--- src/rtl/mmio_input_reader.sv ---
// Memory-mapped read port for board switches and push-buttons: two-flop synchronizers,
// per-key debounce, sticky read-to-clear press events and 1-cycle registered read data.
module mmio_input_reader #(
    parameter int unsigned DEBOUNCE_CYCLES = 50000,
    parameter int unsigned NUM_KEYS        = 4,
    parameter int unsigned NUM_SW          = 10
) (
    input  logic                clk,
    input  logic                rst,
    input  logic [31:0]         MemoryAdr,
    input  logic                ren,
    output logic [31:0]         rdata,
    output logic                rvalid,
    output logic                key_pending,
    input  logic [NUM_SW-1:0]   sw,
    input  logic [NUM_KEYS-1:0] key_n
);

    localparam int unsigned CntW = $clog2(DEBOUNCE_CYCLES + 1);
    localparam logic [CntW-1:0] CntLast = CntW'(DEBOUNCE_CYCLES - 1);
    localparam logic [CntW-1:0] CntOne  = CntW'(1);

    localparam logic [31:0] AdrSw     = 32'h8000_0068;
    localparam logic [31:0] AdrKeyEv  = 32'h8000_006C;
    localparam logic [31:0] AdrKeyLvl = 32'h8000_0070;

    logic [NUM_SW-1:0]              sw_meta_q, sw_sync_q;
    logic [NUM_KEYS-1:0]            key_meta_q, key_sync_q;
    logic [NUM_KEYS-1:0]            key_lvl;
    // stable_q holds the debounced level with 1 = pressed
    logic [NUM_KEYS-1:0]            stable_q, stable_d, stable_dly_q;
    logic [NUM_KEYS-1:0][CntW-1:0]  cnt_q, cnt_d;
    logic [NUM_KEYS-1:0]            keyev_q, keyev_d;
    logic [NUM_KEYS-1:0]            press;
    logic [31:0]                    rdata_q, rdata_d;
    logic                           rvalid_q;
    logic                           rd_keyev;

    assign key_lvl = ~key_sync_q;
    assign press   = stable_q & ~stable_dly_q;

    always_comb begin
        for (int i = 0; i < int'(NUM_KEYS); i++) begin
            cnt_d[i]    = '0;
            stable_d[i] = stable_q[i];
            if (key_lvl[i] != stable_q[i]) begin
                if (cnt_q[i] == CntLast) begin
                    stable_d[i] = key_lvl[i];
                end else begin
                    cnt_d[i] = cnt_q[i] + CntOne;
                end
            end
        end
    end

    // A press landing on the same edge as a clearing read survives the clear.
    assign rd_keyev = ren && (MemoryAdr == AdrKeyEv);
    assign keyev_d  = rd_keyev ? press : (keyev_q | press);

    always_comb begin
        rdata_d = '0;
        case (MemoryAdr)
            AdrSw:     rdata_d[NUM_SW-1:0]   = sw_sync_q;
            AdrKeyEv:  rdata_d[NUM_KEYS-1:0] = keyev_q;
            AdrKeyLvl: rdata_d[NUM_KEYS-1:0] = stable_q;
            default:   rdata_d = '0;
        endcase
    end

    always_ff @(posedge clk) begin
        if (rst) begin
            sw_meta_q    <= '0;
            sw_sync_q    <= '0;
            key_meta_q   <= '1;
            key_sync_q   <= '1;
            stable_q     <= '0;
            stable_dly_q <= '0;
            cnt_q        <= '0;
            keyev_q      <= '0;
            rdata_q      <= '0;
            rvalid_q     <= 1'b0;
        end else begin
            sw_meta_q    <= sw;
            sw_sync_q    <= sw_meta_q;
            key_meta_q   <= key_n;
            key_sync_q   <= key_meta_q;
            stable_q     <= stable_d;
            stable_dly_q <= stable_q;
            cnt_q        <= cnt_d;
            keyev_q      <= keyev_d;
            rvalid_q     <= ren;
            if (ren) begin
                rdata_q <= rdata_d;
            end
        end
    end

    assign rdata       = rdata_q;
    assign rvalid      = rvalid_q;
    assign key_pending = |keyev_q;

endmodule

--- config.mk ---
export PLATFORM = ihp-sg13g2
export DESIGN_NAME = mmio_input_reader
export DESIGN_NICKNAME = d
export VERILOG_FILES = /design/src/rtl/mmio_input_reader.sv
export SDC_FILE = /design/constraint.sdc
export NUM_CORES = 1
export LEC_CHECK = 0
export ABC_CLOCK_PERIOD_IN_PS = 1300
export BUFFER_PORTS_ARGS = -buffer_cell sg13g2_buf_1
export CAP_MARGIN = 20
export CORE_MARGIN = 20
export CORE_UTILIZATION = 36
export DETAILED_ROUTE_END_ITERATION = 6
export PLACE_DENSITY = 0.6
export REMOVE_ABC_BUFFERS = 1
export SYNTH_ARGS = -nofsm -noshare
export SYNTH_HDL_FRONTEND = slang
export SYNTH_SLANG_ARGS = --single-unit
--- constraint.sdc ---
create_clock -name clk -period 1.3 [get_ports clk]
set_input_delay 0.065 -clock clk [delete_from_list [all_inputs] [get_ports clk]]
set_output_delay 0.065 -clock clk [all_outputs]
set_load 0.1 [all_outputs]
Word-level counts from Yosys, hierarchy flattened --
Index checks and enable logic that the tools add are counted.
Cells by class: $add $sub $neg 4, equality and inequality tests 11, multiplexer cells 3, bitwise gates (word level) 8, reductions and logical operators 10
Operators with widths (count):
- $eq 32x32->1 const B | 3
- $add 16x1->16 const B | 4
- $eq 16x16->1 const B | 4
- $pmux 4 s3 | 1
- $reduce_or 3->1 | 4
- $not 4->4 | 2
- $reduce_and 2->1 | 4
- $mux 6 | 1
- $and 4x4->4 | 1
- $mux 4 | 1
- $ne 1x1->1 | 4
- $not 1->1 | 4
- $or 4x4->4 | 1
- $reduce_or 4->1 | 1
- $logic_and 1x1->1 | 1
Word-level totals: register bits after elaboration 115, input port bits 49, output and inout bits 34, word-level logic and storage cells 52

Longest topological paths before layout --
Gate-level depths: netlist of run 1.
word-level depth 4, mapped depth 7, gate-level depth less buffers 5

Worst setup path after synthesis of run 1 --
Ideal clock, no wire load.
kind register to register, from reg cnt_q[33] (netlist name), to reg cnt_q[33] (netlist name), setup time 124 ps, data arrival time 1034 ps, required time 1176 ps, setup slack 142 ps, stages on the path, launching flop included 8, path buffers 3, clock period less this slack 1158 ps, cells stage by stage dfrbpq_1 > and4_1 > buf_1 > nand4_1 > nand3_1 > buf_1 > buf_1 > nor2_1
Between the ends: cells in the longest elaborated chain, start to end 2, elaborated cells between the ends (all ways) 3, those cells by class add/sub: 1; eq/ne: 1; reduce/logical: 1
Ends and longest elaborated chain:
- start: declaration | RTL line 32 | logic [NUM_KEYS-1:0][CntW-1:0] cnt_q, cnt_d;
- start signal: assignment | RTL line 89 | cnt_q <= cnt_d;
- parallel branches: the longest is 2 deep, another holds $add 16x1->16
Several ways; the timed one is not identified. A chain may end at the register's enable or synchronous reset.

Worst setup path in the final report of run 1 --
from in MemoryAdr[23], to reg rdata_q[2], in the netlist rdata[2]
Between the ends: cells in the longest elaborated chain, start to end 2, elaborated cells between the ends (all ways) 4, those cells by class eq/ne: 3; mux: 1
Ends and longest elaborated chain:
- start: declaration | RTL line 10 | input logic [31:0] MemoryAdr,
- $eq 32x32->1 | RTL line 62 | case (MemoryAdr)
- $pmux 4 s3 (*) | RTL line 62
- end signal: assignment | RTL line 93 | rdata_q <= rdata_d;
- end: declaration | RTL line 35 | logic [31:0] rdata_q, rdata_d;
Mark *: on every way between the ends. The rest lies on a longest branch, timed or not.

==> metrics.sh, run 1 <==
VIA_PER_INST=4.91
SYNTH_TOP_AREA_SHARE_PCT=58.9
CTS-HTREE-LEVELS=5
GRT_USAGE_PCT=5.28
INSERTEDDIODECOUNT=0
SYNTH_AREA_PER_CELL_UM2=18.2
TIMING.FMAX_MHz=825
HOLD_PATH_CLASS='input pin to flop'
DP_WORST_SETUP_SLACK_NS=-0.00666
CAP_VIOLATIONS=0
SYN_INST=525
CLOCK_PATH_BUFFERS=3
DETAIL_ROUTE.DRC_VIOLATIONS=0
TOTAL_CORE_AREA_MM2=0.0258
WL_PER_CELL_UM=19.9
FP.DIEW_UM=203
HOLD_PATH_DEPTH=5
ANTENNA_LEFT=0
TIMING.CRITICAL_PATH.REQUIRED_NS=1.55
DPL.CELL_COUNT=702
CLK_TRANSITION_REPORTED_PATHS_NS=0.02
IOS=83
SYNTH.MOST_COMMON_CELL='dfrbpq_1'
POWER_LEAKAGE_nW=896
GRT_PASS1_WL_UM=25500
FIRST_GLOBAL_VIAS=4115
PLACE_CONGESTION=0.572
DRIVE_ABOVE_1_SHARE_PCT=7.16
CTS-BUFFERS-INSERTED=49
CELL_TYPE_WITH_THE_LARGEST_TOTAL_AREA_AFTER_SYNTHESIS='dfrbpq_1'
WORST_R2R_PATH_DEPTH=5
FIN_CRIT_SH_PCT=93.2
HIGHEST_DELAY_CELL_ALONG_THE_CRITICAL_PATH='dlygate4sd3_1'
NUMBER_OF_STORAGE_ELEMENTS_IN_THE_SYNTHESIS_NETLIST=115
MIN_SETUP_SLACK_POST_ROUTE_NS=0.0886
CRIT_PATH_CELL_TRACE='buf_1, nor4_2, nand4_1, nor4_1, buf_1, a21oi_1, a21oi_1, dlygate4sd3_1'
SYNTH_FLOP_CELL='dfrbpq_1'
POWER_PER_CELL_AREA_mW_PER_MM2=806
FINAL_NUMBER_OF_MAX_TRANSITION_VIOLATIONS=0
DRT_PRE_ANTENNA_ITERS=4
GRT_MOST_USED_LAYER='Metal2'
STATUS='complete, but fails checks'
DR_TOTAL_VIAS=3837
GRT_MAX_DEGREE=17
NUMBER_OF_ANTENNA_VIOLATIONS_AT_THE_FIRST_CHECK_IN_GLOBAL_ROUTING=0
TAP_CELL_INSTANCE_COUNT=0
CLOCK_POWER_SHARE_PCT=49.4
YOSYS-TOP-CELLS-AREA='dfrbpq_1 59%, nor2_1 6.5%, xor2_1 5.0%, xnor2_1 4.7%, buf_1 3.1%'
POST_ROUTE_SETUP_TNS_NS=0
POWER.SWITCHING_mW=1.67
STARTING_UTILIZATION_OF_THE_CORE_AREA_PCT=37.0
SLEW-LIMIT-HEADROOM_PCT=82.0
RR_ENDPOINT='cnt_q[12]'
SETUP.WORST_PATH.START_CLASS='input pin'
FINAL-HOLD-VIOLATION-COUNT=0
SYNTHESIS.YOSYS.WARNINGS=1
CRIT-REG2REG-LAUNCH='cnt_q[1]'
SYNTH.TOP_CELLS.BY_COUNT='115 x dfrbpq_1, 85 x nor2_1, 41 x buf_1'
TRITONCTS='done'
PLACE.PORT_BUFFERS=60
DIE-AREA_MM2=0.0412
PINS_OVER_THEIR_FANOUT_LIMIT=1
CTS_ROOT_BUF='buf_8'
FINISH.NET_COUNT=820
USE_METAL3_PCT=8.58
HEIGHT_OF_THE_DIE_UM=203
INT_PWR_mW=8.59
MAX_SLEW.WORST_PIN.SLEW_NS=0.451
CLK_LATENCY_NS=0.37
FINALCLOCKSKEW_NS=0.00557
DETAIL_ROUTE.ITER0.VIOLATIONS=196
GROUTE.LAYER.METAL4.USAGE_PCT=0.0319
GLOBALROUTE.TOTALOVERFLOW=0
SWITCHING_SHARE_PCT=16.3
PERIOD_NEEDED_NS=1.21
WORST-SETUP-PATH-TYPE='input pin to flop'
LAYOUT.CELLS.NON_FILLER=782
AREAGROWTHSYNTHTOFINISH_PCT=33.2
KIND_OF_END_POINT_OF_THE_CRITICAL_PATH='flop'
HOLD-WORST-SLACK_NS=0.0321
GRTUSAGEMETAL2_PCT=13.0
DP_HPWL_UM=11600
PLACEMENT_ROWS=42
SETUP_VIOL=0
SYNTH_CELL_TYPE_COUNT=25
SEQ_POWER_SHARE_PCT=47.2
CP_DATA_ARRIVAL_TIME_NS=1.46
COMBINED_AREA_OF_ALL_SYNTHESIZED_CELLS_MM2=0.00956
HOLD-PATH-ENDPOINT='rdata[3]'
SYNTH-SEQ-AREA-SHARE_PCT=58.9
TIMING.HOLD.WORST.START='MemoryAdr[4]'
UNREPAIRED_SETUP_ENDPOINTS_AFTER_GLOBAL_ROUTING='yes'
TIMING.CRITICAL_PATH.FANOUT_MAX=4
CRIT_PATH_MAX_INCR_DELAY_NS=0.37
CTS.SINKS=115
IR_WORST_VDD_V=0.00444
REG2REG_SETUP_SLACK_NS=0.10
VIOLATED_CHECKS='max-fanout violations'
DRT_WL_TOTAL_UM=15500
FINAL_UTIL_PCT=49.3
SHARE_COMB_OF_TOTAL_POWER_PCT=3.5
-- power by group through the flow --
stage | Sequential, mW | Combinational, mW | Clock, mW
after floorplan | 4.89 | 0.205 | 0
after global placement | 4.87 | 0.308 | 0
after detailed placement | 4.87 | 0.311 | 0
after CTS | 4.84 | 0.344 | 5.14
after global routing | 4.84 | 0.383 | 5.33
final | 4.84 | 0.354 | 5.06
-- kinds of logic (layout without fill, tap and decap cells) --
family	Yosys count	count (layout)	synth area share, %
XOR/XNOR	64	64	9.72
other	2	137	0.152
buffers and inverters	61	183	4.37
flip-flops	115	115	58.9
AND/OR/NAND/NOR	253	253	23.1
AO/OA/AOI/OAI	22	22	2.24
multiplexers	8	8	1.52
-- placed cells by master, fill, tap and decap left out, drive strengths merged --
cell type	n
mux2	8
dfrbpq	115
and2	5
nand2	38
nand4	20
nor4	16
a21oi	14
o21ai	4
nand3b	1
nor2	85
and4	5
a21o	4
xnor2	31
dlygate4sd3	18
xor2	33
buf	135
nand3	26
inv	30
tiehi	115
or2	11
nor3	19
or4	1
tielo	22
nor2b	26
-- flip-flops by register name, summed over array words and instances (netlist names) --
signal and cells:
rdata 10, cnt_q 64, key_meta_q 4, sw_meta_q 10, keyev_q 4, stable_q 4, sw_sync_q 10, stable_dly_q 4
rvalid 1, key_sync_q 4
-- metal layers --
metal / up-vias / wire (um)
Metal1: 2177 / -
Metal3: 41 / 6750
Metal5: - / 0
Metal4: 0 / 199
Metal2: 1619 / 8580
-- worst max-delay path: cells and delay by family --
family	cells	cell delay (ns)
AO/OA/AOI/OAI	2	0.16
buffers and inverters	3	0.59
AND/OR/NAND/NOR	3	0.64
-- per-stage QoR --
step | cell area [um2] | total power, mW
detailed placement | 10800 | 5.18
CTS | 12700 | 10.3
finish | 12700 | 10.3
floorplan | 10200 | 5.10
global route | 12700 | 10.6
global placement | 10800 | 5.18
-- area by class of cell --
cell class                 count  area, um2
fill                        1454      13100
clock buffer                  49       1500
multi-input combinational    347       3510
tie                          137        994
timing repair buffer         104        922
inverter                      17       92.5
sequential                   115       5630
clock inverter                13       70.8
-- worst max-delay path by stage --
| stage | cells after the start | start | slack [ns] | end |
|---|---|---|---|---|
| CTS | 5 | cnt_q[16] | 0.09 | cnt_q[29] |
| global route | 5 | cnt_q[1] | -0.02 | cnt_q[13] |
| floorplan | 5 | MemoryAdr[23] | 0.21 | keyev_q[0] |
| detailed placement | 7 | MemoryAdr[23] | -0.007 | rdata[4] |
| global placement | 7 | MemoryAdr[23] | 0.04 | rdata[8] |
| finish | 8 | MemoryAdr[23] | 0.09 | rdata[2] |
-- what timing repair did --
item                                    CTS  global route
setup buffers                             0             0
hold endpoints to repair                 21             0
resized for setup                         0             3
endpoints found under the setup margin    0             9
hold buffers                             18             0
Power figures use the tool's default switching activity.
==> inputs of run 2 (changes only) <==
ABC_CLOCK_PERIOD_IN_PS = 1400   (was 1300)
clock period = 1.4 ns   (was 1.3 ns; I/O delays follow)
==> run 2 against run 1 <==
  * Wire length rose by 1.1%
  * The flow still finishes with violations (max-fanout violations)
  * Highest routed layer is now Metal5
  * Setup slack worse by 0.018 ns
  * Hold slack improved by 0.0054 ns
  * Register-to-register slack better by 0.05 ns
  * Largest cell class unchanged
  * Sequential power shrank 7.2%
  * Sequential share of layout area up 0.18 points
==> metrics.sh, run 2 (synthesis gave the netlist of run 1 again) <==
STATUS='complete, but fails checks'
VIOLATED_CHECKS='max-fanout violations'
CLK_LATENCY_NS=0.36  # about the same
CTS-BUFFERS-INSERTED=49  # unchanged
CRIT_PATH_CELL_TRACE='dlygate4sd3_1, buf_1, nand4_1, nor4_1, buf_1, a21oi_1, a21oi_1, dlygate4sd3_1'
GRT_USAGE_PCT=5.32  # +0.042 points
PLACE_CONGESTION=0.574  # +0.38%
WL_PER_CELL_UM=20.2  # +1.8%
PERIOD_NEEDED_NS=1.33
DRT_WL_TOTAL_UM=15700  # +1.1%
FIN_CRIT_SH_PCT=95.0
PLACE.PORT_BUFFERS=60  # unchanged
AREAGROWTHSYNTHTOFINISH_PCT=32.6
HOLD_PATH_DEPTH=5  # unchanged
WORST_R2R_PATH_DEPTH=5  # unchanged
CLOCK_POWER_SHARE_PCT=49.5  # about the same
SHARE_COMB_OF_TOTAL_POWER_PCT=3.4  # about the same
DETAIL_ROUTE.DRC_VIOLATIONS=0  # unchanged
CLOCK_PATH_BUFFERS=3  # unchanged
TRITONCTS='done'
PLACEMENT_ROWS=42  # unchanged
LAYOUT_COMMON_CELLS='115 x dfrbpq_1, 115 x tiehi, 85 x nor2_1'
INT_PWR_mW=7.97  # -7.1%
RR_ENDPOINT='cnt_q[29]'
HOLD-PATH-ENDPOINT='rdata[0]'
ANTENNA_LEFT=0  # unchanged
FP.DIEW_UM=203  # unchanged
DIE-AREA_MM2=0.0412  # unchanged
INSERTEDDIODECOUNT=0  # unchanged
MAX_FLOP_REGISTER='cnt_q'
VIA_PER_INST=4.96  # +1.0%
FIRST_GLOBAL_VIAS=4113  # -0.049%
HEIGHT_OF_THE_DIE_UM=203  # unchanged
HOLD_PATH_CLASS='input pin to flop'
POWER_LEAKAGE_nW=893  # -0.25%
TIMING.CRITICAL_PATH.REQUIRED_NS=1.64  # +0.09 ns
MAX_SLEW.WORST_PIN.SLEW_NS=0.450  # -0.00165 ns
CAP_VIOLATIONS=0  # unchanged
POSTCTSSETUPBUFFERS=0  # unchanged
POST_ROUTE_SETUP_TNS_NS=0  # unchanged
DRT_PRE_ANTENNA_ITERS=4  # unchanged
TIMING.HOLD.WORST.START='MemoryAdr[4]'
CTS.SINKS=115  # unchanged
CTS-HTREE-LEVELS=5  # unchanged
SEQ_POWER_SHARE_PCT=47.1  # about the same
SWITCHING_SHARE_PCT=16.5  # +0.19 points
SETUP.WORST_PATH.START_CLASS='input pin'
DETAIL_ROUTE.ITER0.VIOLATIONS=159  # -19%
IOS=83  # unchanged
SLEW-LIMIT-HEADROOM_PCT=82.1  # about the same
CP_DATA_ARRIVAL_TIME_NS=1.57  # +0.11 ns
CTS_ROOT_BUF='buf_8'
NUMBER_OF_ANTENNA_VIOLATIONS_AT_THE_FIRST_CHECK_IN_GLOBAL_ROUTING=0  # unchanged
TAP_CELL_INSTANCE_COUNT=0  # unchanged
TIMING.FMAX_MHz=752
TIMING.CRITICAL_PATH.FANOUT_MAX=4  # unchanged
UNREPAIRED_SETUP_ENDPOINTS_AFTER_GLOBAL_ROUTING='no'
POWER.SWITCHING_mW=1.57  # -5.8%
POWER_PER_CELL_AREA_mW_PER_MM2=753  # -6.5%
WL_METAL2_UM=8780  # +2.3%
FINAL-HOLD-VIOLATION-COUNT=0  # unchanged
CRIT_PATH_START='MemoryAdr[3]'
DR_TOTAL_VIAS=3852  # +0.39%
PINS_OVER_THEIR_FANOUT_LIMIT=1  # unchanged
REG2REG_SETUP_SLACK_NS=0.15  # +0.05 ns
METAL4_WIRELENGTH_UM=120  # -40%
METAL3ROUTEDLENGTH_UM=6790  # +0.52%
FINISH.NET_COUNT=815  # -0.61%
DRIVE_ABOVE_1_SHARE_PCT=7.08  # -0.083 points
GRT_MAX_DEGREE=17  # unchanged
FINAL_NUMBER_OF_MAX_TRANSITION_VIOLATIONS=0  # unchanged
POST_CTS.RESIZED_INSTANCES=0  # unchanged
FINALCLOCKSKEW_NS=0.00355  # -0.00202 ns
GRT_PASS1_WL_UM=25500  # +0.17%
WORST-SETUP-PATH-TYPE='input pin to flop'
HIGHEST_DELAY_CELL_ALONG_THE_CRITICAL_PATH='dlygate4sd3_1'
GLOBALROUTE.TOTALOVERFLOW=0  # unchanged
PLACED_CELL_AREA_MM2=0.0108  # -0.30%
DP_HPWL_UM=11600  # +0.37%
CRIT-REG2REG-LAUNCH='cnt_q[16]'
CRIT_PATH_MAX_INCR_DELAY_NS=0.38  # about the same
FILLERINSTANCES=1481  # +1.9%
CLK_TRANSITION_REPORTED_PATHS_NS=0.02  # about the same
TOTAL_CORE_AREA_MM2=0.0258  # unchanged
IR_WORST_VDD_V=0.0120  # +170%
SETUP_VIOL=0  # unchanged
LARGEST_REG_FLOPS=64  # unchanged
POST-ROUTE-CELL-AREA_MM2=0.0127  # -0.41%
STARTING_UTILIZATION_OF_THE_CORE_AREA_PCT=37.0  # unchanged
KIND_OF_END_POINT_OF_THE_CRITICAL_PATH='flop'
[run 2: layer usage]
metal | global-route usage, % | part of all wire, %
Metal5 | 0 | 0.12
Metal2 | 13.4 | 56
Metal4 | 0 | 0.76
Metal3 | 8.46 | 43
[run 2: worst max path at each step]
stage            endpoint  slack [ns]
2_1_floorplan  keyev_q[0]        0.31
3_3_place_gp     rdata[5]        0.13
3_5_place_dp     rdata[8]        0.09
4_1_cts          rdata[3]        0.13
5_1_grt          rdata[3]        0.02
6_report         rdata[3]        0.07
[run 2: critical path: cells and delay by family]
kind / cells / cell delay, ns
compound gates: 2 / 0.18
buf+inv: 4 / 0.96
simple gates: 2 / 0.35
[run 2: area by class of cell]
type | instances | area [um2] | area share, %
sequential | 115 | 5630 | 44.4
timing repair buffer | 99 | 887 | 7.00
multi-input combinational | 347 | 3490 | 27.6
clock inverter | 13 | 70.8 | 0.558
tie | 137 | 994 | 7.84
inverter | 17 | 92.5 | 0.730
clock buffer | 49 | 1500 | 11.9
[run 2: metrics by stage]
step | utilization, % | power (mW) | setup slack [ns] | hold WS [ns] | instances
after CTS | 49.1 | 9.61 | 0.126 | 0.0265 | 777
after floorplan | - | 4.73 | 0.308 | 0.123 | 616
after global routing | 49.1 | 9.82 | 0.0212 | 0.0470 | 777
after detailed placement | 41.8 | 4.81 | 0.0854 | 0.218 | 697
after global placement | 41.8 | 4.81 | 0.133 | 0.218 | 697
final | 49.1 | 9.54 | 0.0701 | 0.0375 | 777
[run 2: what timing repair did]
| item | CTS | global route |
|---|---|---|
| endpoints found under the setup margin | 0 | 0 |
| hold buffers | 18 | 0 |
| hold endpoints to repair | 19 | 0 |
[run 2: power groups by stage]
stage          logic, mW  registers [mW]  clock network, mW
4_1_cts            0.318            4.49               4.80
2_1_floorplan      0.190            4.54                  0
3_5_place_dp       0.287            4.52                  0
3_3_place_gp       0.285            4.52                  0
5_1_grt            0.356            4.49               4.98
6_report           0.329            4.49               4.72
